This design was run with a modified .lib file in place of the original IHP SG13G2 PDK's. Gate delays, capacitances and power were changed (see the excerpt below), so these are not the results of the original IHP SG13G2. The PDK's .lef, .gds and wire RC files are unchanged.

**src/rtl/fetch_pkg.sv**
```systemverilog
// fetch_pkg: shared FSM state encoding and constants for the fetch stage
package fetch_pkg;
    typedef enum logic [1:0] {IDLE, FETCH, DRAIN} state_e;
    localparam logic [31:0] NOP_INSTR = 32'h0000_0013;
    localparam int PC_STEP = 4;
endpackage

```
**src/rtl/if_id_register.sv**
```systemverilog
// if_id_register: IF/ID pipeline register with load, hold and flush controls
module if_id_register #(
    parameter int W = 1
) (
    input  logic         clk_i,
    input  logic         rst_i,
    input  logic         load_i,
    input  logic         flush_i,
    input  logic [W-1:0] data_i,
    output logic         valid_o,
    output logic [W-1:0] data_o
);
    logic         valid_q;
    logic [W-1:0] data_q;
    assign valid_o = valid_q;
    assign data_o  = data_q;
    // load beats flush; flush only drops valid, neither asserted means hold
    always_ff @(posedge clk_i) begin
        if (rst_i) begin
            valid_q <= 1'b0;
            data_q  <= '0;
        end else if (load_i) begin
            valid_q <= 1'b1;
            data_q  <= data_i;
        end else if (flush_i) begin
            valid_q <= 1'b0;
        end
    end
endmodule

```
**src/rtl/instruction_fetch_unit.sv**
```systemverilog
// instruction_fetch_unit: PC, imem busywait handshake, redirect/drain FSM and IF/ID feed; MISALIGN_TRAP_EN enables misaligned-target traps
module instruction_fetch_unit
    import fetch_pkg::*;
#(
    parameter int                    ADDR_WIDTH   = 32,
    parameter int                    INST_WIDTH   = 32,
    parameter logic [ADDR_WIDTH-1:0] RESET_VECTOR = '0
) (
    input  logic                  CLK,
    input  logic                  RESET,
    output logic                  imem_read,
    output logic [ADDR_WIDTH-1:0] imem_address,
    input  logic [INST_WIDTH-1:0] imem_readdata,
    input  logic                  instruction_mem_busywait,
    input  logic                  data_mem_busywait,
    input  logic                  jump_branch_signal,
    input  logic [ADDR_WIDTH-1:0] jump_branch_pc,
    output logic                  if_id_valid,
    output logic [ADDR_WIDTH-1:0] if_id_pc,
    output logic [ADDR_WIDTH-1:0] if_id_pc_plus4,
    output logic [INST_WIDTH-1:0] if_id_instruction
`ifdef MISALIGN_TRAP_EN
    ,
    output logic                  if_id_misaligned
`endif
);
    localparam logic [ADDR_WIDTH-1:0] STEP = ADDR_WIDTH'(PC_STEP);
`ifdef MISALIGN_TRAP_EN
    localparam int W = 2 * ADDR_WIDTH + INST_WIDTH + 1;
`else
    localparam int W = 2 * ADDR_WIDTH + INST_WIDTH;
`endif
    state_e                state_q, state_d;
    logic [ADDR_WIDTH-1:0] pc_q, pc_d, pend_q, pend_d, target, entry_pc;
    logic [INST_WIDTH-1:0] entry_instr;
    logic [W-1:0]          entry, entry_q;
    logic                  stall, redirect, mis, park, load, flush;
    assign stall        = data_mem_busywait;
    assign redirect     = jump_branch_signal & ~stall;
    assign imem_read    = state_q != IDLE;
    assign imem_address = pc_q;
    assign entry_pc     = mis ? jump_branch_pc : pc_q;
    assign entry_instr  = mis ? INST_WIDTH'(NOP_INSTR) : imem_readdata;
`ifdef MISALIGN_TRAP_EN
    logic parked_q;
    assign target = jump_branch_pc;
    assign mis    = redirect & |jump_branch_pc[1:0];
    assign park   = parked_q & ~redirect;
    // a trap parks the unit in IDLE until an aligned redirect or reset releases it
    always_ff @(posedge CLK) begin
        if (RESET) parked_q <= 1'b0;
        else if (mis) parked_q <= 1'b1;
        else if (redirect) parked_q <= 1'b0;
    end
    assign entry = {mis, entry_instr, entry_pc + STEP, entry_pc};
    assign {if_id_misaligned, if_id_instruction, if_id_pc_plus4, if_id_pc} = entry_q;
`else
    assign target = jump_branch_pc & ~ADDR_WIDTH'(3);
    assign mis    = 1'b0;
    assign park   = 1'b0;
    assign entry  = {entry_instr, entry_pc + STEP, entry_pc};
    assign {if_id_instruction, if_id_pc_plus4, if_id_pc} = entry_q;
`endif
    // next state, next PC and IF/ID control; a stall freezes all of it
    always_comb begin
        state_d = state_q;
        pc_d    = pc_q;
        pend_d  = pend_q;
        load    = 1'b0;
        flush   = ~stall;
        if (mis) begin
            load    = 1'b1;
            pc_d    = jump_branch_pc;
            state_d = IDLE;
        end else if (!stall) begin
            case (state_q)
                IDLE: begin
                    pc_d    = redirect ? target : pc_q;
                    state_d = park ? IDLE : FETCH;
                end
                FETCH: begin
                    load    = ~redirect & ~instruction_mem_busywait;
                    pc_d    = (redirect & ~instruction_mem_busywait) ? target : load ? pc_q + STEP : pc_q;
                    pend_d  = (redirect & instruction_mem_busywait) ? target : pend_q;
                    state_d = (redirect & instruction_mem_busywait) ? DRAIN : FETCH;
                end
                default: begin
                    pend_d  = redirect ? target : pend_q;
                    pc_d    = instruction_mem_busywait ? pc_q : pend_d;
                    state_d = instruction_mem_busywait ? DRAIN : FETCH;
                end
            endcase
        end
    end
    // state, PC and pending redirect target registers
    always_ff @(posedge CLK) begin
        if (RESET) begin
            state_q <= IDLE;
            pc_q    <= RESET_VECTOR;
            pend_q  <= '0;
        end else begin
            state_q <= state_d;
            pc_q    <= pc_d;
            pend_q  <= pend_d;
        end
    end
    if_id_register #(.W(W)) u_if_id (
        .clk_i   (CLK),
        .rst_i   (RESET),
        .load_i  (load),
        .flush_i (flush),
        .data_i  (entry),
        .valid_o (if_id_valid),
        .data_o  (entry_q)
    );
endmodule
```
**config.mk**
```make
export PLATFORM = ihp-sg13g2
export DESIGN_NAME = instruction_fetch_unit
export DESIGN_NICKNAME = d
export VERILOG_FILES = /design/src/rtl/fetch_pkg.sv /design/src/rtl/if_id_register.sv /design/src/rtl/instruction_fetch_unit.sv
export SDC_FILE = /design/constraint.sdc
export NUM_CORES = 1
export LEC_CHECK = 0
export ABC_AREA = 1
export BUFFER_PORTS_ARGS = -buffer_cell sg13g2_buf_4
export CORE_MARGIN = 20
export CORE_UTILIZATION = 55
export CTS_CLUSTER_DIAMETER = 200
export DETAILED_ROUTE_END_ITERATION = 10
export HOLD_SLACK_MARGIN = 0.06
export LIB_FILES = /design/modified/sg13g2_stdcell_typ_1p20V_25C.lib
export PLACE_DENSITY = 0.83
export SKIP_LAST_GASP = 1
export SLEW_MARGIN = 20
export SYNTH_ARGS = -nofsm -noshare
export SYNTH_HDL_FRONTEND = slang
export SYNTH_SLANG_ARGS = --single-unit
```
**constraint.sdc**
```tcl
create_clock -name CLK -period 3 [get_ports CLK]
set_input_delay 0.3 -clock CLK [delete_from_list [all_inputs] [get_ports CLK]]
set_output_delay 0.3 -clock CLK [all_outputs]
set_load 0.01 [all_outputs]
```
**ihp-sg13g2_excerpts/config.mk**
```make
# Excerpt of ihp-sg13g2/config.mk
# A value set with ?= is a default, which the design's own settings replace.
export DONT_USE_CELLS += \
sg13g2_lgcp_1 \
sg13g2_sighold \
sg13g2_slgcp_1 \
sg13g2_dfrbp_2
export IO_PLACER_V ?= Metal2
export IO_PLACER_H ?= Metal3
export CORE_MARGIN ?= 17.5
export PLACE_DENSITY ?= 0.65
export MIN_ROUTING_LAYER    ?= Metal2
export MAX_ROUTING_LAYER    ?= Metal5
```
**ihp-sg13g2_excerpts/tech.lef**
```lef
# Excerpt of ihp-sg13g2/lef/sg13g2_tech.lef
LAYER Metal1
  TYPE ROUTING ;
  DIRECTION HORIZONTAL ;
  PITCH 0.42 ;
  WIDTH 0.16 ;
END Metal1
LAYER Metal2
  TYPE ROUTING ;
  DIRECTION VERTICAL ;
  PITCH 0.48 ;
  WIDTH 0.20 ;
END Metal2
LAYER Metal3
  TYPE ROUTING ;
  DIRECTION HORIZONTAL ;
  PITCH 0.42 ;
  WIDTH 0.20 ;
END Metal3
LAYER Metal4
  TYPE ROUTING ;
  DIRECTION VERTICAL ;
  PITCH 0.48 ;
  WIDTH 0.20 ;
END Metal4
LAYER Metal5
  TYPE ROUTING ;
  DIRECTION HORIZONTAL ;
  PITCH 0.42 ;
  WIDTH 0.20 ;
END Metal5
# Excerpt of ihp-sg13g2/lef/sg13g2_stdcell.lef
SITE CoreSite
  CLASS CORE ;
  SIZE 0.48 BY 3.78 ;
END CoreSite
```
**ihp-sg13g2_excerpts/setRC.tcl**
```tcl
# Excerpt of ihp-sg13g2/setRC.tcl
# kohm/um and pF/um, for estimates until the routed wires are extracted.
set_layer_rc -layer Metal2 -resistance 2.53519E-03 -capacitance 1.69121E-04
set_layer_rc -layer Metal3 -resistance 1.54329E-03 -capacitance 1.82832E-04
set_layer_rc -layer Metal4 -resistance 6.31424E-04 -capacitance 1.66454E-04
set_layer_rc -layer Metal5 -resistance 6.84051E-04 -capacitance 8.57431E-05
set_wire_rc -signal -resistance 2.07259E-03 -capacitance 1.73072E-04
set_wire_rc -clock -resistance 2.48603E-03 -capacitance 1.44812E-04
```
**ihp-sg13g2_excerpts/modified/cells.lib**
```liberty
/* Modified .lib (not the original IHP SG13G2 values) */
/* Excerpt of the modified library that the flow read. It holds, for a selection of cell families,
   the type with the most total area after synthesis of run 1. It also covers part of the worst
   setup path after synthesis of run 1. Delay tables are given for some arcs of that path, cut to
   the rows and columns near its slews and loads. Further tables are examples, with their first few
   index points only. Everything else is left out. */
/* /design/modified/sg13g2_stdcell_typ_1p20V_25C.lib (modified) */
library (sg13g2_stdcell_typ_1p20V_25C) {
  delay_model : table_lookup;
  capacitive_load_unit (1,pf);
  leakage_power_unit : "1pW";
  time_unit : "1ns";
  voltage_unit : "1V";
  nom_voltage : 1.2;
  power_lut_template (POWER_7x7ds1) {
    variable_1 : input_transition_time;
    variable_2 : total_output_net_capacitance;
  }
  lu_table_template (TIMING_DELAY_7x7ds1) {
    variable_1 : input_net_transition;
    variable_2 : total_output_net_capacitance;
  }
  power_lut_template (passive_POWER_7x1ds1) {
    variable_1 : input_transition_time;
  }
  cell (sg13g2_a21oi_1) {
    area : 9.072;
    cell_leakage_power : 159.123;
    pin (Y) {
      direction : "output";
      function : "!((A1*A2)+B1)";
      max_capacitance : 0.3;
      internal_power () {
        related_pin : "B1";
        rise_power (POWER_7x7ds1) {
          index_1 ("0.0186, 0.0966");
          index_2 ("0.001, 0.0234");
          values ( \
            "0.00264574, 0.00317362", \
            "0.00257561, 0.00288001" \
          );
        }
      }
    }
    pin (A1) {
      direction : "input";
      capacitance : 0.00256183;
      rise_capacitance : 0.00253803;
      fall_capacitance : 0.00258563;
    }
    pin (A2) {
      direction : "input";
      capacitance : 0.00259207;
      rise_capacitance : 0.00263145;
      fall_capacitance : 0.00255269;
    }
    pin (B1) {
      direction : "input";
      capacitance : 0.00244655;
      rise_capacitance : 0.00250648;
      fall_capacitance : 0.00238662;
    }
  }
  cell (sg13g2_a21oi_2) {
    area : 14.5152;
    pin (Y) {
      direction : "output";
      function : "!((A1*A2)+B1)";
      max_capacitance : 0.6;
      timing () {
        related_pin : "A1";
        timing_sense : negative_unate;
        timing_type : combinational;
        cell_rise (TIMING_DELAY_7x7ds1) {
          index_1 ("0.0186, 0.0966, 0.174");
          index_2 ("0.001, 0.0468");
          values ( \
            "0.0332976, 0.139246", \
            "0.0524924, 0.164497", \
            "0.0625869, 0.185656" \
          );
        }
      }
    }
    pin (A1) {
      direction : "input";
      capacitance : 0.00494108;
      rise_capacitance : 0.00489439;
      fall_capacitance : 0.00498777;
    }
    pin (A2) {
      direction : "input";
      capacitance : 0.00516824;
      rise_capacitance : 0.00524566;
      fall_capacitance : 0.00509082;
    }
    pin (B1) {
      direction : "input";
      capacitance : 0.00479409;
      rise_capacitance : 0.0049144;
      fall_capacitance : 0.00467378;
    }
  }
  cell (sg13g2_and2_1) {
    area : 9.072;
    cell_leakage_power : 222.928;
    pin (X) {
      direction : "output";
      function : "(A*B)";
      max_capacitance : 0.3;
      timing () {
        related_pin : "A";
        timing_sense : positive_unate;
        timing_type : combinational;
        cell_rise (TIMING_DELAY_7x7ds1) {
          index_1 ("0.0186, 0.0966, 0.174");
          index_2 ("0.001, 0.0234");
          values ( \
            "0.0815459, 0.166151", \
            "0.121139, 0.206941", \
            "0.147122, 0.23394" \
          );
        }
      }
    }
    pin (A) {
      direction : "input";
      capacitance : 0.00188149;
      rise_capacitance : 0.00188283;
      fall_capacitance : 0.00188015;
    }
    pin (B) {
      direction : "input";
      capacitance : 0.00187673;
      rise_capacitance : 0.00191623;
      fall_capacitance : 0.00183723;
    }
  }
  cell (sg13g2_buf_1) {
    area : 7.2576;
    cell_leakage_power : 176.507;
    pin (X) {
      direction : "output";
      function : "A";
      max_capacitance : 0.3;
    }
    pin (A) {
      direction : "input";
      capacitance : 0.00226339;
      rise_capacitance : 0.00229273;
      fall_capacitance : 0.00223405;
    }
  }
  cell (sg13g2_buf_4) {
    area : 14.5152;
    pin (X) {
      direction : "output";
      function : "A";
      max_capacitance : 1.2;
      timing () {
        related_pin : "A";
        timing_sense : positive_unate;
        timing_type : combinational;
        cell_fall (TIMING_DELAY_7x7ds1) {
          index_1 ("0.0186, 0.0966");
          index_2 ("0.001, 0.0936, 0.156");
          values ( \
            "0.057449, 0.116514, 0.149094", \
            "0.0918575, 0.151851, 0.184575" \
          );
        }
      }
    }
    pin (A) {
      direction : "input";
      capacitance : 0.00370215;
      rise_capacitance : 0.0038592;
      fall_capacitance : 0.00354511;
    }
  }
  cell (sg13g2_dfrbpq_1) {
    area : 48.9888;
    cell_leakage_power : 684.091;
    pin (Q) {
      direction : "output";
      function : "IQ";
      max_capacitance : 0.3;
      timing () {
        related_pin : "CLK";
        timing_sense : non_unate;
        timing_type : rising_edge;
        cell_rise (TIMING_DELAY_7x7ds1) {
          index_1 ("0.0186, 0.0966, 0.174");
          index_2 ("0.001, 0.0234");
          values ( \
            "0.137555, 0.194969", \
            "0.170617, 0.228538", \
            "0.193206, 0.25102" \
          );
        }
      }
    }
    pin (CLK) {
      direction : "input";
      capacitance : 0.00202187;
      rise_capacitance : 0.00216763;
      fall_capacitance : 0.00185181;
      internal_power () {
        rise_power (passive_POWER_7x1ds1) {
          index_1 ("0.0186, 0.0966");
          values ( \
            "0.0124829, 0.0120464" \
          );
        }
      }
    }
    pin (D) {
      direction : "input";
      capacitance : 0.00103632;
      rise_capacitance : 0.00102896;
      fall_capacitance : 0.0010437;
    }
    pin (RESET_B) {
      direction : "input";
      capacitance : 0.00371326;
      rise_capacitance : 0.00372051;
      fall_capacitance : 0.00370722;
    }
    ff (IQ,IQN) {
      clear : "RESET_B'";
      clocked_on : "CLK";
      next_state : "D";
    }
  }
  cell (sg13g2_inv_1) {
    area : 5.4432;
    cell_leakage_power : 112.776;
    pin (Y) {
      direction : "output";
      function : "!(A)";
      max_capacitance : 0.3;
      timing () {
        related_pin : "A";
        timing_sense : negative_unate;
        timing_type : combinational;
        cell_rise (TIMING_DELAY_7x7ds1) {
          index_1 ("0.0186, 0.0966");
          index_2 ("0.001, 0.0234, 0.039");
          values ( \
            "0.0170687, 0.0704644, 0.106354", \
            "0.0330617, 0.105725, 0.143044" \
          );
        }
      }
    }
    pin (A) {
      direction : "input";
      capacitance : 0.0025807;
      rise_capacitance : 0.00262728;
      fall_capacitance : 0.00253414;
    }
  }
  cell (sg13g2_nand2_1) {
    area : 7.2576;
    cell_leakage_power : 85.3079;
    pin (Y) {
      direction : "output";
      function : "!(A*B)";
      max_capacitance : 0.3;
    }
    pin (A) {
      direction : "input";
      capacitance : 0.00245304;
      rise_capacitance : 0.00248849;
      fall_capacitance : 0.00241759;
    }
    pin (B) {
      direction : "input";
      capacitance : 0.0025314;
      rise_capacitance : 0.00263163;
      fall_capacitance : 0.00243117;
    }
  }
  cell (sg13g2_nand2_2) {
    area : 10.8864;
    pin (Y) {
      direction : "output";
      function : "!(A*B)";
      max_capacitance : 0.6;
      timing () {
        related_pin : "A";
        timing_sense : negative_unate;
        timing_type : combinational;
        cell_fall (TIMING_DELAY_7x7ds1) {
          index_1 ("0.0186, 0.0966, 0.174, 0.3294");
          index_2 ("0.001, 0.0468");
          values ( \
            "0.0341436, 0.158039", \
            "0.059857, 0.208959", \
            "0.0743651, 0.253187", \
            "0.0938927, 0.322773" \
          );
        }
      }
    }
    pin (A) {
      direction : "input";
      capacitance : 0.00475288;
      rise_capacitance : 0.00483159;
      fall_capacitance : 0.00467418;
    }
    pin (B) {
      direction : "input";
      capacitance : 0.00485616;
      rise_capacitance : 0.00505946;
      fall_capacitance : 0.00465286;
    }
  }
  cell (sg13g2_nor2_1) {
    area : 7.2576;
    cell_leakage_power : 106.142;
    pin (Y) {
      direction : "output";
      function : "!(A+B)";
      max_capacitance : 0.3;
    }
    pin (A) {
      direction : "input";
      capacitance : 0.00340556;
      rise_capacitance : 0.00337364;
      fall_capacitance : 0.00343748;
    }
    pin (B) {
      direction : "input";
      capacitance : 0.00326935;
      rise_capacitance : 0.0033519;
      fall_capacitance : 0.00318678;
    }
  }
  cell (sg13g2_nor2_2) {
    area : 10.8864;
    pin (Y) {
      direction : "output";
      function : "!(A+B)";
      max_capacitance : 0.3;
      timing () {
        related_pin : "B";
        timing_sense : negative_unate;
        timing_type : combinational;
        cell_rise (TIMING_DELAY_7x7ds1) {
          index_1 ("0.0186, 0.0966");
          index_2 ("0.001, 0.0234, 0.039");
          values ( \
            "0.039758, 0.127126, 0.185568", \
            "0.0660287, 0.17055, 0.230304" \
          );
        }
      }
    }
    pin (A) {
      direction : "input";
      capacitance : 0.00649972;
      rise_capacitance : 0.00644851;
      fall_capacitance : 0.00655092;
    }
    pin (B) {
      direction : "input";
      capacitance : 0.00627684;
      rise_capacitance : 0.00644125;
      fall_capacitance : 0.00611241;
    }
  }
  cell (sg13g2_o21ai_1) {
    area : 9.072;
    cell_leakage_power : 138.038;
    pin (Y) {
      direction : "output";
      function : "!((A1+A2)*B1)";
      max_capacitance : 0.3;
      timing () {
        related_pin : "A1";
        timing_sense : negative_unate;
        timing_type : combinational;
        cell_rise (TIMING_DELAY_7x7ds1) {
          index_1 ("0.0186, 0.0966");
          index_2 ("0.001, 0.0234, 0.039");
          values ( \
            "0.0507995, 0.169957, 0.251548", \
            "0.0724647, 0.194584, 0.276391" \
          );
        }
      }
      internal_power () {
        related_pin : "B1";
        rise_power (POWER_7x7ds1) {
          index_1 ("0.0186, 0.0966, 0.174");
          index_2 ("0.001, 0.0234");
          values ( \
            "0.00257195, 0.00335189", \
            "0.00233903, 0.00299344", \
            "0.00256422, 0.00277375" \
          );
        }
      }
    }
    pin (A1) {
      direction : "input";
      capacitance : 0.00316926;
      rise_capacitance : 0.00325633;
      fall_capacitance : 0.00308218;
    }
    pin (A2) {
      direction : "input";
      capacitance : 0.00314016;
      rise_capacitance : 0.00331589;
      fall_capacitance : 0.00296444;
    }
    pin (B1) {
      direction : "input";
      capacitance : 0.00301705;
      rise_capacitance : 0.00310164;
      fall_capacitance : 0.00293246;
    }
  }
  cell (sg13g2_tiehi) {
    area : 7.2576;
    cell_leakage_power : 115.552;
    pin (L_HI) {
      direction : "output";
      function : "1";
    }
  }
  cell (sg13g2_xnor2_1) {
    area : 14.5152;
    cell_leakage_power : 284.36;
    pin (Y) {
      direction : "output";
      function : "!(A^B)";
      max_capacitance : 0.3;
      timing () {
        related_pin : "A";
        timing_sense : non_unate;
        timing_type : combinational;
        cell_rise (TIMING_DELAY_7x7ds1) {
          index_1 ("0.0186, 0.0966, 0.174");
          index_2 ("0.001, 0.0234, 0.039");
          values ( \
            "0.055484, 0.190143, 0.281874", \
            "0.0835766, 0.222955, 0.315057", \
            "0.101028, 0.251294, 0.344192" \
          );
        }
      }
    }
    pin (A) {
      direction : "input";
      capacitance : 0.00511583;
      rise_capacitance : 0.00514603;
      fall_capacitance : 0.00508563;
    }
    pin (B) {
      direction : "input";
      capacitance : 0.00463036;
      rise_capacitance : 0.00464975;
      fall_capacitance : 0.00461098;
    }
  }
}
```
# results with the modified .lib
After elaboration in Yosys (flattened, before gate mapping):

Cells that the tools add are included.

* input bits: 69
* ROM bits: 0
* bits in latches: 0
* logic and storage cells: 39
* memories kept: 0
* flip-flop bits (word level): 163
* RAM bits: 0

* equality and inequality tests: 6
* shift-type cells: 0
* multipliers: 0
* reduce and logical (&&, ||, !) cells: 4
* div/mod/pow operators: 0
* bitwise operators: 8
* order comparisons: 0
* add/sub/neg operators: 1
* muxes and demuxes: 15

Operators with widths (count)
* two-way mux 32 bit: 6
* case mux 32 bit (2 select lines): 2
* adder 32 x 3 -> 32 bit, second input constant: 1
* bitwise AND 1 bit: 4
* two-way mux 1 bit: 4
* two-way mux 2 bit: 2
* != test 2 bit, second input constant: 2
* inverter 1 bit: 4
* case mux 2 bit (2 select lines): 1
* AND reduction 4 bit: 1
* != test 3 x 1 -> 1 bit, second input constant: 1
* != test 3 bit, second input constant: 1
* AND reduction 3 bit: 1
* equality test 2 x 1 -> 1 bit, second input constant: 1
* logical NOT 2 bit: 1
* != test 2 x 1 -> 1 bit, second input constant: 1
* nonzero test 2 bit: 1

Logic depth before layout (Yosys ltp):

Gate-level depths: netlist of run 1.

* depth after elaboration: 7
* mapped depth: 17
* depth with buffers taken out: 16

Modules after synthesis:

Synthesis of run 1 repeated with hierarchy kept, for this count alone.

* cell total of the unflattened synthesis: 1013
* area, all modules: 15699.0 sq um

By module, submodules not included
* if_id_register: area each 8081.3 sq um, sequential area each 4751.9 sq um, times used 1, cells each 422
* instruction_fetch_unit: area each 7617.7 sq um, sequential area each 3233.3 sq um, times used 1, cells each 591

Least setup slack after synthesis of run 1:

OpenSTA, ideal clock, no wires.

* path type: reg-to-reg
* start point: reg pc_q[3], in the netlist imem_address[3]
* end point: reg pc_q[30], in the netlist imem_address[30]
* clock period less this slack: 2.450 ns
* library setup time: 0.104 ns
* setup slack: 0.550 ns
* arrival time: 2.346 ns
* stages on the path, launching flop included: 18
* path through: dfrbpq_1 > nand3_1 > buf_4 > nor3_2 > nand4_1 > nor2b_2 > nand4_1 > nor2b_2 > nand4_1 > nor2b_2 > nand4_1 > nor2b_2 > nand2_2 > nor2_2 > nand2_1 > a21oi_2 > nand2_2 > a21oi_2

* cells in the longest elaborated chain, start to end: 4

RTL lines
* start: declaration: RTL line instruction_fetch_unit.sv:34 `logic [ADDR_WIDTH-1:0] pc_q, pc_d, pend_q, pend_d, target, entry_pc;`
* start signal: assignment: RTL line instruction_fetch_unit.sv:103 `pc_q <= pc_d;`
* adder 32 x 3 -> 32 bit: RTL line instruction_fetch_unit.sv:83 `pc_d = (redirect & ~instruction_mem_busywait) ? target : load ? pc_q + STEP : pc_q;`
* two-way mux 32 bit (2 in series): RTL line instruction_fetch_unit.sv:83
* case mux 32 bit (2 select lines): RTL line instruction_fetch_unit.sv:76 `case (state_q)`

Every way passes these cells. The select of a mux whose other input is x is not followed.
A chain may end at the register's enable or synchronous reset.

Worst setup path after layout of run 1:

* start point: reg pc_q[3], in the netlist imem_address[3]
* end point: reg pc_q[31], in the netlist imem_address[31]

Same word-level chain as after synthesis.

The excerpt's cells in the synthesized netlist of run 1:

Cells by type
* dfrbpq_1: count 161, total area 7887.2 sq um
* a21oi_1: count 156, total area 1415.2 sq um
* o21ai_1: count 142, total area 1288.2 sq um
* inv_1: count 147, total area 800.2 sq um
* buf_1: count 99, total area 718.5 sq um
* nor2_1: count 77, total area 558.8 sq um
* nand2_1: count 63, total area 457.2 sq um
* xnor2_1: count 21, total area 304.8 sq um
* and2_1: count 6, total area 54.4 sq um
* a21oi_2: count 2, total area 29.0 sq um
* nand2_2: count 2, total area 21.8 sq um
* nor2_2: count 2, total area 21.8 sq um
* buf_4: count 1, total area 14.5 sq um
* tiehi: count 1, total area 7.3 sq um
* types not in the excerpt (12): count 94, total area 1137.1 sq um
* all cells: count 974, total area 14716.1 sq um

Slew, load and delay along the worst setup path after synthesis of run 1:

OpenSTA, ideal clock, no wires.

* path type: reg-to-reg
* launch clock arrival: 0.0000 ns

Arcs
* dfrbpq_1: timing arc CLK to Q, edge in and out rise to rise, slew at the input 0.0000 ns, output load 0.0150 pF, cell delay 0.1653 ns, arrival at the output 0.1653 ns
* nand3_1: timing arc B to Y, edge in and out rise to fall, slew at the input 0.0622 ns, output load 0.0036 pF, cell delay 0.1030 ns, arrival at the output 0.2684 ns
* buf_4: timing arc A to X, edge in and out fall to fall, slew at the input 0.0757 ns, output load 0.0161 pF, cell delay 0.0924 ns, arrival at the output 0.3607 ns
* nor3_2: timing arc C to Y, edge in and out fall to rise, slew at the input 0.0269 ns, output load 0.0109 pF, cell delay 0.1201 ns, arrival at the output 0.4809 ns
* nand4_1: timing arc A to Y, edge in and out rise to fall, slew at the input 0.1353 ns, output load 0.0133 pF, cell delay 0.2441 ns, arrival at the output 0.7250 ns
* nor2b_2: timing arc A to Y, edge in and out fall to rise, slew at the input 0.2330 ns, output load 0.0097 pF, cell delay 0.1326 ns, arrival at the output 0.8576 ns
* nand4_1: timing arc A to Y, edge in and out rise to fall, slew at the input 0.1154 ns, output load 0.0108 pF, cell delay 0.2100 ns, arrival at the output 1.0675 ns
* nor2b_2: timing arc A to Y, edge in and out fall to rise, slew at the input 0.1997 ns, output load 0.0121 pF, cell delay 0.1384 ns, arrival at the output 1.2060 ns
* nand4_1: timing arc A to Y, edge in and out rise to fall, slew at the input 0.1212 ns, output load 0.0108 pF, cell delay 0.2123 ns, arrival at the output 1.4182 ns
* nor2b_2: timing arc A to Y, edge in and out fall to rise, slew at the input 0.2007 ns, output load 0.0097 pF, cell delay 0.1265 ns, arrival at the output 1.5448 ns
* nand4_1: timing arc A to Y, edge in and out rise to fall, slew at the input 0.1098 ns, output load 0.0132 pF, cell delay 0.2330 ns, arrival at the output 1.7778 ns
* nor2b_2: timing arc A to Y, edge in and out fall to rise, slew at the input 0.2282 ns, output load 0.0120 pF, cell delay 0.1433 ns, arrival at the output 1.9211 ns
* nand2_2: timing arc A to Y, edge in and out rise to fall, slew at the input 0.1254 ns, output load 0.0107 pF, cell delay 0.0993 ns, arrival at the output 2.0204 ns
* nor2_2: timing arc B to Y, edge in and out fall to rise, slew at the input 0.0756 ns, output load 0.0071 pF, cell delay 0.0863 ns, arrival at the output 2.1067 ns
* nand2_1: timing arc A to Y, edge in and out rise to fall, slew at the input 0.0732 ns, output load 0.0050 pF, cell delay 0.0801 ns, arrival at the output 2.1868 ns
* a21oi_2: timing arc A1 to Y, edge in and out fall to rise, slew at the input 0.0617 ns, output load 0.0075 pF, cell delay 0.0593 ns, arrival at the output 2.2461 ns
* nand2_2: timing arc A to Y, edge in and out rise to fall, slew at the input 0.0451 ns, output load 0.0050 pF, cell delay 0.0544 ns, arrival at the output 2.3006 ns
* a21oi_2: timing arc A1 to Y, edge in and out fall to rise, slew at the input 0.0692 ns, output load 0.0010 pF, cell delay 0.0458 ns, arrival at the output 2.3464 ns

* arrival time: 2.3464 ns
* required time: 2.8961 ns
* setup slack: 0.5498 ns

# results with the modified .lib
==> impl_results.md, run 1 <==
* # diodes at 0
* Most used cell, CP: nand4_1
* Compound-Gate Fraction of Synth Area at 0.2355
* Max Slew Vio Count at 0
* Setup Skew at 0.006079 ns
* DP Area at 0.01871 mm²
* Die Area at 0.04144 mm²
* Row count at 42
* CP delay by family, top: simple AND/OR/NAND/NOR gates
* Final hold violations at 0
* Syn Inst Count at 974
* RePlAce Congestion at 0.5673
* CTS tree: done
* Post-place setup slack at -0.1754 ns
* CP max-delay cell: nand4_1
* CP bufs+invs at 3
* Fmax at 366.3 MHz
* Initial antenna violation count at 0
* Core area at 0.02591 mm²
* Worst Max-Slew Pin Slew at 0.5119 ns
* Setup-failing EPs final at 0
* Req. time, crit path at 3.23 ns
* Yosys cell types at 26
* Violated checks: fanout limit
* DR iter-0 viols at 525
* Critical Path Source Type: register
* Post_cts resized at 0
* Worst-path clk slew at 0.02 ns
* Cell depth of the worst min-delay path at 3
* WL/cell at 24.80 µm
* Remaining Overflow, GRT at 0
* Nets at 1455
* Relative slew slack at 0.7959
* Die Height at 203.6 µm
* Fin worst setup slack at 0.2701 ns
* Sw Ratio at 0.1342
* Clock sinks at 161
* RSZ-0062 raised after global routing: no
* Vias in the first global route at 7654
* Post-synthesis mux area share at 0
* Post-layout min period at 2.730 ns
* Critical path class: reg -> reg
* Synth Warn # at 1
* CP Max Fanout at 5
* Max-fanout violation count at 1
* Pin count of the biggest net entering global routing at 17
* Lkg Pwr at 0.8813 µW
* P&R area growth vs syn at 37.73%
* Syn avg cell area at 15.11 µm²
* Post-layout util at 0.7823
* Total GRT Usage at 0.1105
* Count of port buffers added during placement at 196
* Sequential area share after synthesis at 0.5360
* Power Internal at 6137 µW
* H-tree depth at 5
* Worst path arrival time at 2.96 ns
* Ports at 199
* CP peak stage delay at 0.24 ns
* Die span in x at 203.6 µm
* Main synth FF type: dfrbpq_1
* Via/cell ratio at 5.617
* R2R cell count at 17
* Max-cap violations at 0
* Largest family of logic cells by synthesized area: compound AO/OA/AOI/OAI gates
* Total CTS buffers at 49
* Vias at 7779
* Post-DP HPWL at 27570 µm
* Switching power at 951.3 µW
* CTS Hold Bufs at 0
* Layout fillers at 1057
* Critical path cell sequence: nand3_1, nor3_2, nand4_1, nor2b_2, nand4_1, buf_2, nor2b_2, nand4_1, nor2b_2, nand4_1, buf_2, nor2b_2, nand4_1, buf_2, xnor2_1, o21ai_1, a21oi_1
* Design area at 0.02027 mm²
* Cell depth of the worst setup path at 17
* Synth Register Bits at 161
* Total power at 7089 µW
* Share of layout cells above drive strength 1 at 0.1877
* Clock Latency Late Sink at 0.33 ns
* HP Class: in -> reg
* Clock power share at 0.433
* DRT Pass-1 Iters at 4
* Gate power share at 0.079
* Flop pwr share at 0.488
* Cell area after synthesis at 0.01472 mm²
* Simple-gate share of the synthesized area at 0.1016
* Peak VDD IR at 4338 µV
* Antenna-violating nets left at 0
* Remaining DRCs at 0
* Crit end category: register
* Xor/xnor cell area share of the yosys netlist at 0.02170
* Status: finished with violations
* Cell Pwr Density at 349.8 mW/mm²
* Post-Route WL at 34350 µm
* N_taps at 0
* Fin crit share at 0.9100
* CTS root buffer: buf_8
* Starting Density at 0.5680
* First-pass GRT wire length at 53120 µm
* Max clock buf depth at 3
[state kept, by name (all words and copies together) (netlist names)]
signal           flops
u_if_id.data_o      94
imem_address        32
pend_q              32
state_q              2
u_if_id.valid_o      1
[kinds of logic after synthesis]
kind of cell,count (synthesis)
flip-flops,161
AND/OR/NAND/NOR,188
AO/OA/AOI/OAI,354
XOR/XNOR,22
other,1
buffers and inverters,248
[per-stage QoR]
stage	hold slack [ns]	cells	setup TNS (ns)
2_1_floorplan	0.2310	1134	0
3_3_place_gp	0.2306	1329	0
3_5_place_dp	0.2329	1329	-0.3793
4_1_cts	0.09703	1382	0
5_1_grt	0.1030	1385	0
6_report	0.1163	1385	0
[worst register-to-register path, stage delays in order, from the launching register on]
cell and delay (ns):
dfrbpq_1 0.20, nand3_1 0.17, nor3_2 0.19, nand4_1 0.24, nor2b_2 0.15, nand4_1 0.17, buf_2 0.11, nor2b_2 0.11
nand4_1 0.23, nor2b_2 0.16, nand4_1 0.16, buf_2 0.13, nor2b_2 0.11, nand4_1 0.13, buf_2 0.11, xnor2_1 0.11
o21ai_1 0.09, a21oi_1 0.06
[placed cells by master, fill, tap and decap left out, drive strengths merged, types with 14 or more instances in the layout]
cell type / count
buf: 352
dfrbpq: 161
tiehi: 161
a21oi: 158
inv: 147
o21ai: 142
nor2: 79
nand2: 65
a221oi: 40
xnor2: 21
nor3: 17
a22oi: 14
[worst paths after layout]
check                                                     start                         endpoint  slack [ns]
worst max-delay path               imem_address[3]$_SDFFE_PP0P_    imem_address[31]$_SDFFE_PP0P_        0.27
worst min-delay path                         jump_branch_pc[28]          pend_q[28]$_SDFFE_PP0P_        0.12
worst max register to register     imem_address[3]$_SDFFE_PP0P_    imem_address[31]$_SDFFE_PP0P_        0.27
worst min register to register  u_if_id.data_o[68]$_SDFFE_PP0P_  u_if_id.data_o[68]$_SDFFE_PP0P_        0.24
[Yosys cell counts, drive strengths merged (6+ instances only)]
| library cell | count | area, µm² |
|---|---|---|
| a21oi | 158 | 1444 |
| a221oi | 40 | 580.6 |
| a22oi | 14 | 151.9 |
| and2 | 6 | 54.43 |
| buf | 101 | 742.1 |
| dfrbpq | 161 | 7887 |
| inv | 147 | 800.2 |
| nand2 | 65 | 479.0 |
| nor2 | 79 | 580.6 |
| nor2b | 6 | 68.95 |
| nor3 | 17 | 161.5 |
| o21ai | 142 | 1288 |
| xnor2 | 21 | 304.8 |
[layer usage]
metal	global-route usage	wire (µm)	up-vias
Metal5	0	0	-
Metal4	0	1312	0
Metal3	0.1673	14500	228
Metal2	0.2885	18530	3533
Metal1	-	-	4018
[power groups by stage]
| stage | Sequential (µW) | Clock [µW] | Combinational (µW) |
|---|---|---|---|
| detailed placement | 3480 | 0 | 552 |
| floorplan | 3470 | 0 | 281 |
| finish | 3460 | 3070 | 559 |
| global placement | 3480 | 0 | 544 |
| global route | 3470 | 3190 | 608 |
| CTS | 3460 | 3080 | 556 |
[final cells by class]
cell class	instances	area [µm²]	share of cell area
multi-input cells	564	5280	0.2605
clock buffers	50	1511	0.07457
tie cells	161	1168	0.05765
repair buffers	302	3622	0.1787
flip-flops and latches	161	7887	0.3891
inverters	147	800.2	0.03948
[repair_timing]
item / 4_1_cts / 5_1_grt
setup buffers: 3 / 3
endpoints found under the hold margin: 0 / 0
pin swaps: 4 / 2
endpoints found under the setup margin: 6 / 8
(Power assumes the default switching activity.)
==> run 2, diff against run 1 <==
--- a/config.mk
+++ b/config.mk
@@ -5,15 +5,15 @@
 export SDC_FILE = /design/constraint.sdc
 export NUM_CORES = 1
 export LEC_CHECK = 0
-export ABC_AREA = 1
+export ABC_AREA = 0
 export BUFFER_PORTS_ARGS = -buffer_cell sg13g2_buf_4
 export CORE_MARGIN = 20
-export CORE_UTILIZATION = 55
+export CORE_UTILIZATION = 56
 export CTS_CLUSTER_DIAMETER = 200
 export DETAILED_ROUTE_END_ITERATION = 10
 export HOLD_SLACK_MARGIN = 0.06
 export LIB_FILES = /design/modified/sg13g2_stdcell_typ_1p20V_25C.lib
-export PLACE_DENSITY = 0.83
+export PLACE_DENSITY = 0.84
 export SKIP_LAST_GASP = 1
 export SLEW_MARGIN = 20
 export SYNTH_ARGS = -nofsm -noshare
# results with the modified .lib
==> run 2 against run 1 <==
  * Sequential power decreased by 1%
  * Clock-buffer cell count unchanged
  * Cell count decreased by 2.6%
  * Total power decreased by 2.1%
  * Maximum frequency increased by 33%
  * Die area increased by 2.3%
  * First-iteration DRC count decreased by 12%
  * Critical endpoint is now imem_address[18]$_SDFFE_PP0P_
  * Largest cell class unchanged
  * The run still ends with fanout limit unresolved
==> impl_results.md, run 2 <==
* HP Class: in -> reg
* Synth Warn # at 1
* Largest register FFs at 94
* Syn Inst Count at 980
* Worst-path clk slew at 0.02 ns
* Synth top area share at 0.5115
* Total power at 6938 µW
* Critical path class: reg -> reg
* Most common cell in the netlist: nand2_1
* WL/cell at 27.65 µm
* Ports at 199
* Vias in the first global route at 8036
* Pin count of the biggest net entering global routing at 17
* Die span in x at 205.9 µm
* Fin crit share at 0.6825
* Initial antenna violation count at 0
* Layout fillers at 1167
* Die Area at 0.04241 mm²
* CP bufs+invs at 2
* Hold_ws at 0.1072 ns
* # diodes at 0
* First-pass GRT wire length at 56700 µm
* CP peak stage delay at 0.48 ns
* Synth Register Bits at 161
* Cell Pwr Density at 337.2 mW/mm²
* Total CTS buffers at 49
* Clock Latency Late Sink at 0.34 ns
* Total GRT Usage at 0.1166
* Lkg Pwr at 0.9315 µW
* Post-Route WL at 37300 µm
* Vias at 8048
* Sw Ratio at 0.1290
* Relative slew slack at 0.7091
* DRT Pass-1 Iters at 5
* Status: finished with violations
* Cell area after synthesis at 0.01542 mm²
* Violated checks: fanout limit
* Top post-synthesis cells by area: dfrbpq_1 51%, nand2_1 9.8%, a21oi_1 8.4%, buf_1 5.6%, o21ai_1 3.1%
* Worst path arrival time at 2.26 ns
* Final hold violations at 0
* N_taps at 0
* Max Slew Vio Count at 0
* Remaining Overflow, GRT at 0
* Multi-input logic area at 0.006330 mm²
* Most used routing layer: Metal2
* Total Neg Setup Slack at 0 ns
* Clock power share at 0.443
* Worst Max-Slew Pin Slew at 0.7294 ns
* Die Height at 205.9 µm
* Peak VDD IR at 4753 µV
* Post-DP HPWL at 28900 µm
* Syn avg cell area at 15.74 µm²
* CTS Hold Bufs at 0
* CP Max Fanout at 8
* Sequential area share after synthesis at 0.5115
* Req. time, crit path at 3.22 ns
* Core area at 0.02692 mm²
* Max-fanout violation count at 1
* Via/cell ratio at 5.966
* Clock sinks at 161
* Row count at 43
* # Post-CTS Setup Buffers at 0
* Most used cell, CP: buf_1
* Crit end category: register
* Cell taking the most area after synthesis: dfrbpq_1
* Share of layout cells above drive strength 1 at 0.1875
* Switching power at 895.3 µW
* RSZ-0062 raised after global routing: no
* Remaining DRCs at 0
* DR iter-0 viols at 460
* Main synth FF type: dfrbpq_1
* Max-cap violations at 0
* Starting Density at 0.5729
* CP delay by family, top: simple AND/OR/NAND/NOR gates
* CP max-delay cell: nor4_2
* P&R area growth vs syn at 33.43%
* GR Util Metal3 at 0.1847
* Global Route Metal4 Usage at 0
* Count of port buffers added during placement at 196
* Setup Skew at 0.005560 ns
* Max clock buf depth at 3
* Post-layout min period at 2.048 ns
* Fmax at 488.4 MHz
* Post_cts resized at 0
* H-tree depth at 5
* Metal2 usage at 0.2940
* FF+latch area at 0.007887 mm²
* Critical path cell sequence: nand4_1, nor4_2, buf_1, buf_1, nand3_1, a21o_1, a221oi_1
* Flop pwr share at 0.492
* Setup-failing EPs final at 0
* Antenna-violating nets left at 0
* Synth top cells by count: 209 x nand2_1, 161 x dfrbpq_1, 143 x a21oi_1
* Nets at 1419
* Critical Path Source Type: register
* Commonest non-fill, non-tap cell in the layout: nand2_1
* Power Internal at 6042 µW
* CTS tree: done
* Yosys cell types at 34
* Gate power share at 0.065
* CTS root buffer: buf_8
* RePlAce Congestion at 0.5428
* Most frequent cells in the layout: 209 x nand2_1, 196 x buf_4, 161 x dfrbpq_1, 161 x tiehi, 143 x a21oi_1
run 2: layer usage:
layer,up-vias,routed length (µm)
Metal3,271,16840
Metal1,4048,-
Metal2,3719,18930
Metal5,-,57
Metal4,10,1469
run 2: cell families (layout without fill, tap and decap cells):
kind of cell,Yosys count,after routing,synth area share
multiplexers,19,19,0.02236
AND/OR/NAND/NOR,358,358,0.1950
flip-flops,161,161,0.5115
AO/OA/AOI/OAI,257,257,0.1668
buffers and inverters,156,365,0.07754
XOR/XNOR,28,28,0.02636
other,1,161,0.0004707
run 2: worst reg2reg max path, delay by kind of cell, from the launching register on:
family                 cells  stage delay (ns)
AOI/OAI and AO/OA          2             0.22
buffers and inverters      2             0.39
DFF                        1             0.24
and+or+nand+nor            3             1.08
run 2: final timing paths:
path	endpoint	from	cells after the start	slack, ns
setup reg to reg	imem_address[18]$_SDFFE_PP0P_	imem_address[10]$_SDFFE_PP0P_	7	0.95
setup / recovery	imem_address[18]$_SDFFE_PP0P_	imem_address[10]$_SDFFE_PP0P_	7	0.95
hold reg to reg	pend_q[21]$_SDFFE_PP0P_	pend_q[21]$_SDFFE_PP0P_	2	0.26
hold / removal	imem_address[20]$_SDFFE_PP0P_	RESET	2	0.11
run 2: area by class of cell:
type                       count  area share
clock buffer                  50     0.07346
inverter                      17    0.004497
multi-input combinational    662      0.3077
sequential                   161      0.3833
tie                          161     0.05679
timing repair buffer         298      0.1743
run 2: per-stage QoR:
stage	cell area, µm²	util	std cells	setup WS, ns
after floorplan	16580	-	1140	1.655
after global placement	19060	0.7083	1299	1.044
after detailed placement	19060	0.7083	1299	0.9785
after CTS	20580	0.7644	1349	0.9839
after global routing	20580	0.7644	1349	0.8062
final	20580	0.7644	1349	0.9524
run 2: power by group through the flow:
stage          logic (µW)  registers (µW)  clock network, µW
2_1_floorplan         256            3420                  0
6_report              448            3420               3080
5_1_grt               480            3420               3190
3_5_place_dp          437            3440                  0
4_1_cts               441            3410               3080
3_3_place_gp          430            3440                  0
==> run 3, diff against run 2 <==
==> constraint.sdc (replaced) <==
create_clock -name CLK -period 1.95 [get_ports CLK]
set_input_delay 0.195 -clock CLK [delete_from_list [all_inputs] [get_ports CLK]]
set_output_delay 0.195 -clock CLK [all_outputs]
set_load 0.01 [all_outputs]
# results with the modified .lib
==> run 3 against run 2 <==
  * Critical path type unchanged
  * Critical path depth decreased by 1
  * Largest cell class unchanged
  * Clock power increased by 55%
  * Clock skew increased by 0.0018 ns
  * The flow still finishes with violations (fanout limit)
==> impl_results.md, run 3 (synthesis gave the netlist of run 2 again) <==
* Status: finished with violations
* Violated checks: fanout limit
* HP Class: in -> reg
* Post-layout min period at 1.775 ns
* Post-layout util at 0.8061
* Fin crit share at 0.9102
* Metal3 WL at 16860 µm
* First-pass GRT wire length at 59510 µm
* Post-Route WL at 39470 µm
* # diodes at 0
* DRT Pass-1 Iters at 5
* Worst path arrival time at 1.98 ns
* Post-DP HPWL at 28760 µm
* Layout fillers at 1018
* Relative slew slack at 0.8150
* Vias in the first global route at 8319
* Post_cts resized at 0
* Die span in x at 205.9 µm
* Clock Latency Late Sink at 0.34 ns
* Power Internal at 9407 µW
* Req. time, crit path at 2.15 ns
* FF+latch area at 0.007887 mm²
* Max-cap violations at 0
* Total GRT Usage at 0.1231
* H-tree depth at 5
* Most frequent cells in the layout: 209 x nand2_1, 196 x buf_4, 161 x dfrbpq_1, 161 x tiehi, 143 x a21oi_1
* Nets at 1490
* Remaining DRCs at 0
* Starting Density at 0.5729
* Total power at 10830 µW
* Share of layout cells above drive strength 1 at 0.1831
* WL/cell at 27.79 µm
* Clock power share at 0.439
* Pin count of the biggest net entering global routing at 17
* Total CTS buffers at 49
* Critical path class: reg -> reg
* Lkg Pwr at 0.8563 µW
* Antenna-violating nets left at 0
* Worst-path clk slew at 0.02 ns
* CTS root buffer: buf_8
* Via/cell ratio at 5.940
* Metal4 WL post-DR at 2093 µm
* Sw Ratio at 0.1315
* Largest register FFs at 94
* Initial antenna violation count at 0
* Commonest non-fill, non-tap cell in the layout: nand2_1
* Max clock buf depth at 3
* Clock sinks at 161
* N_taps at 0
* Total Neg Setup Slack at 0 ns
* Cell Pwr Density at 499.2 mW/mm²
* Design area at 0.02170 mm²
* Max Slew Vio Count at 0
* Worst Max-Slew Pin Slew at 0.4639 ns
* DP Area at 0.01914 mm²
* Fin worst setup slack at 0.1752 ns
* Peak VDD IR at 8429 µV
* P&R area growth vs syn at 40.71%
* Final hold violations at 0
* CTS Hold Bufs at 64
* RePlAce Congestion at 0.5399
* Top Layer Used: Metal5
* Multi-input logic area at 0.006330 mm²
* Ports at 199
* Flop pwr share at 0.485
* Critical Path Source Type: register
* Core area at 0.02692 mm²
* DR iter-0 viols at 654
* Vias at 8435
* Die Area at 0.04241 mm²
* # Post-CTS Setup Buffers at 0
* Post-place setup slack at 0.2813 ns
* WL Metal2 at 20480 µm
* Die Height at 205.9 µm
* Setup Skew at 0.007397 ns
* CTS tree: done
* Setup-failing EPs final at 0
* Max-fanout violation count at 1
* Switching power at 1424 µW
* Gate power share at 0.076
* Count of port buffers added during placement at 196
* Crit end category: register
* Fmax at 563.4 MHz
* Row count at 43
* RSZ-0062 raised after global routing: no
* Remaining Overflow, GRT at 0
* CP Max Fanout at 8
## run 3: changes by cell type in the layout (fill, tap and decap cells not counted)
cell and change:
dlygate4sd3_1 +64, buf_8 +1, buf_2 +6
## run 3: power by group through the flow
| stage | sequential [µW] | combinational, µW | clock [µW] |
|---|---|---|---|
| floorplan | 5260 | 394 | 0 |
| global placement | 5280 | 670 | 0 |
| detailed placement | 5280 | 680 | 0 |
| CTS | 5250 | 805 | 4750 |
| global route | 5250 | 878 | 4910 |
| finish | 5250 | 823 | 4760 |
## run 3: metal layers
metal / up-vias / track usage
Metal2: 3907 / 0.3217
Metal4: 6 / 0.005726
Metal3: 351 / 0.1819
Metal1: 4171 / -
Metal5: - / 0
## run 3: metrics by stage
stage | cells | hold slack (ns)
floorplan | 1140 | 0.2343
global placement | 1306 | 0.2487
detailed placement | 1306 | 0.2521
CTS | 1420 | 0.08054
global route | 1420 | 0.07539
finish | 1420 | 0.09921
## run 3: worst paths after layout
path	slack, ns	startpoint	end	cells after the start
setup / recovery	0.18	imem_address[2]$_SDFFE_PP0P_	imem_address[30]$_SDFFE_PP0P_	6
hold / removal	0.1	jump_branch_signal	state_q[0]$_SDFFE_PP0N_	3
setup reg to reg	0.18	imem_address[2]$_SDFFE_PP0P_	imem_address[30]$_SDFFE_PP0P_	6
hold reg to reg	0.26	pend_q[0]$_SDFFE_PP0P_	pend_q[0]$_SDFFE_PP0P_	1
## run 3: critical path: stages (launching register included)
cell	delay, ns
dfrbpq_1	0.22
nand3_1	0.20
buf_1	0.21
nor3_2	0.35
nand4_1	0.34
nand4_1	0.16
nand4_1	0.17
## run 3: layout make-up
class | instances | share of cell area
Tie cell | 161 | 0.05385
Timing Repair Buffer | 369 | 0.2170
Multi-Input combinational cell | 662 | 0.2917
Inverter | 17 | 0.004265
Sequential cell | 161 | 0.3635
Clock buffer | 50 | 0.06965
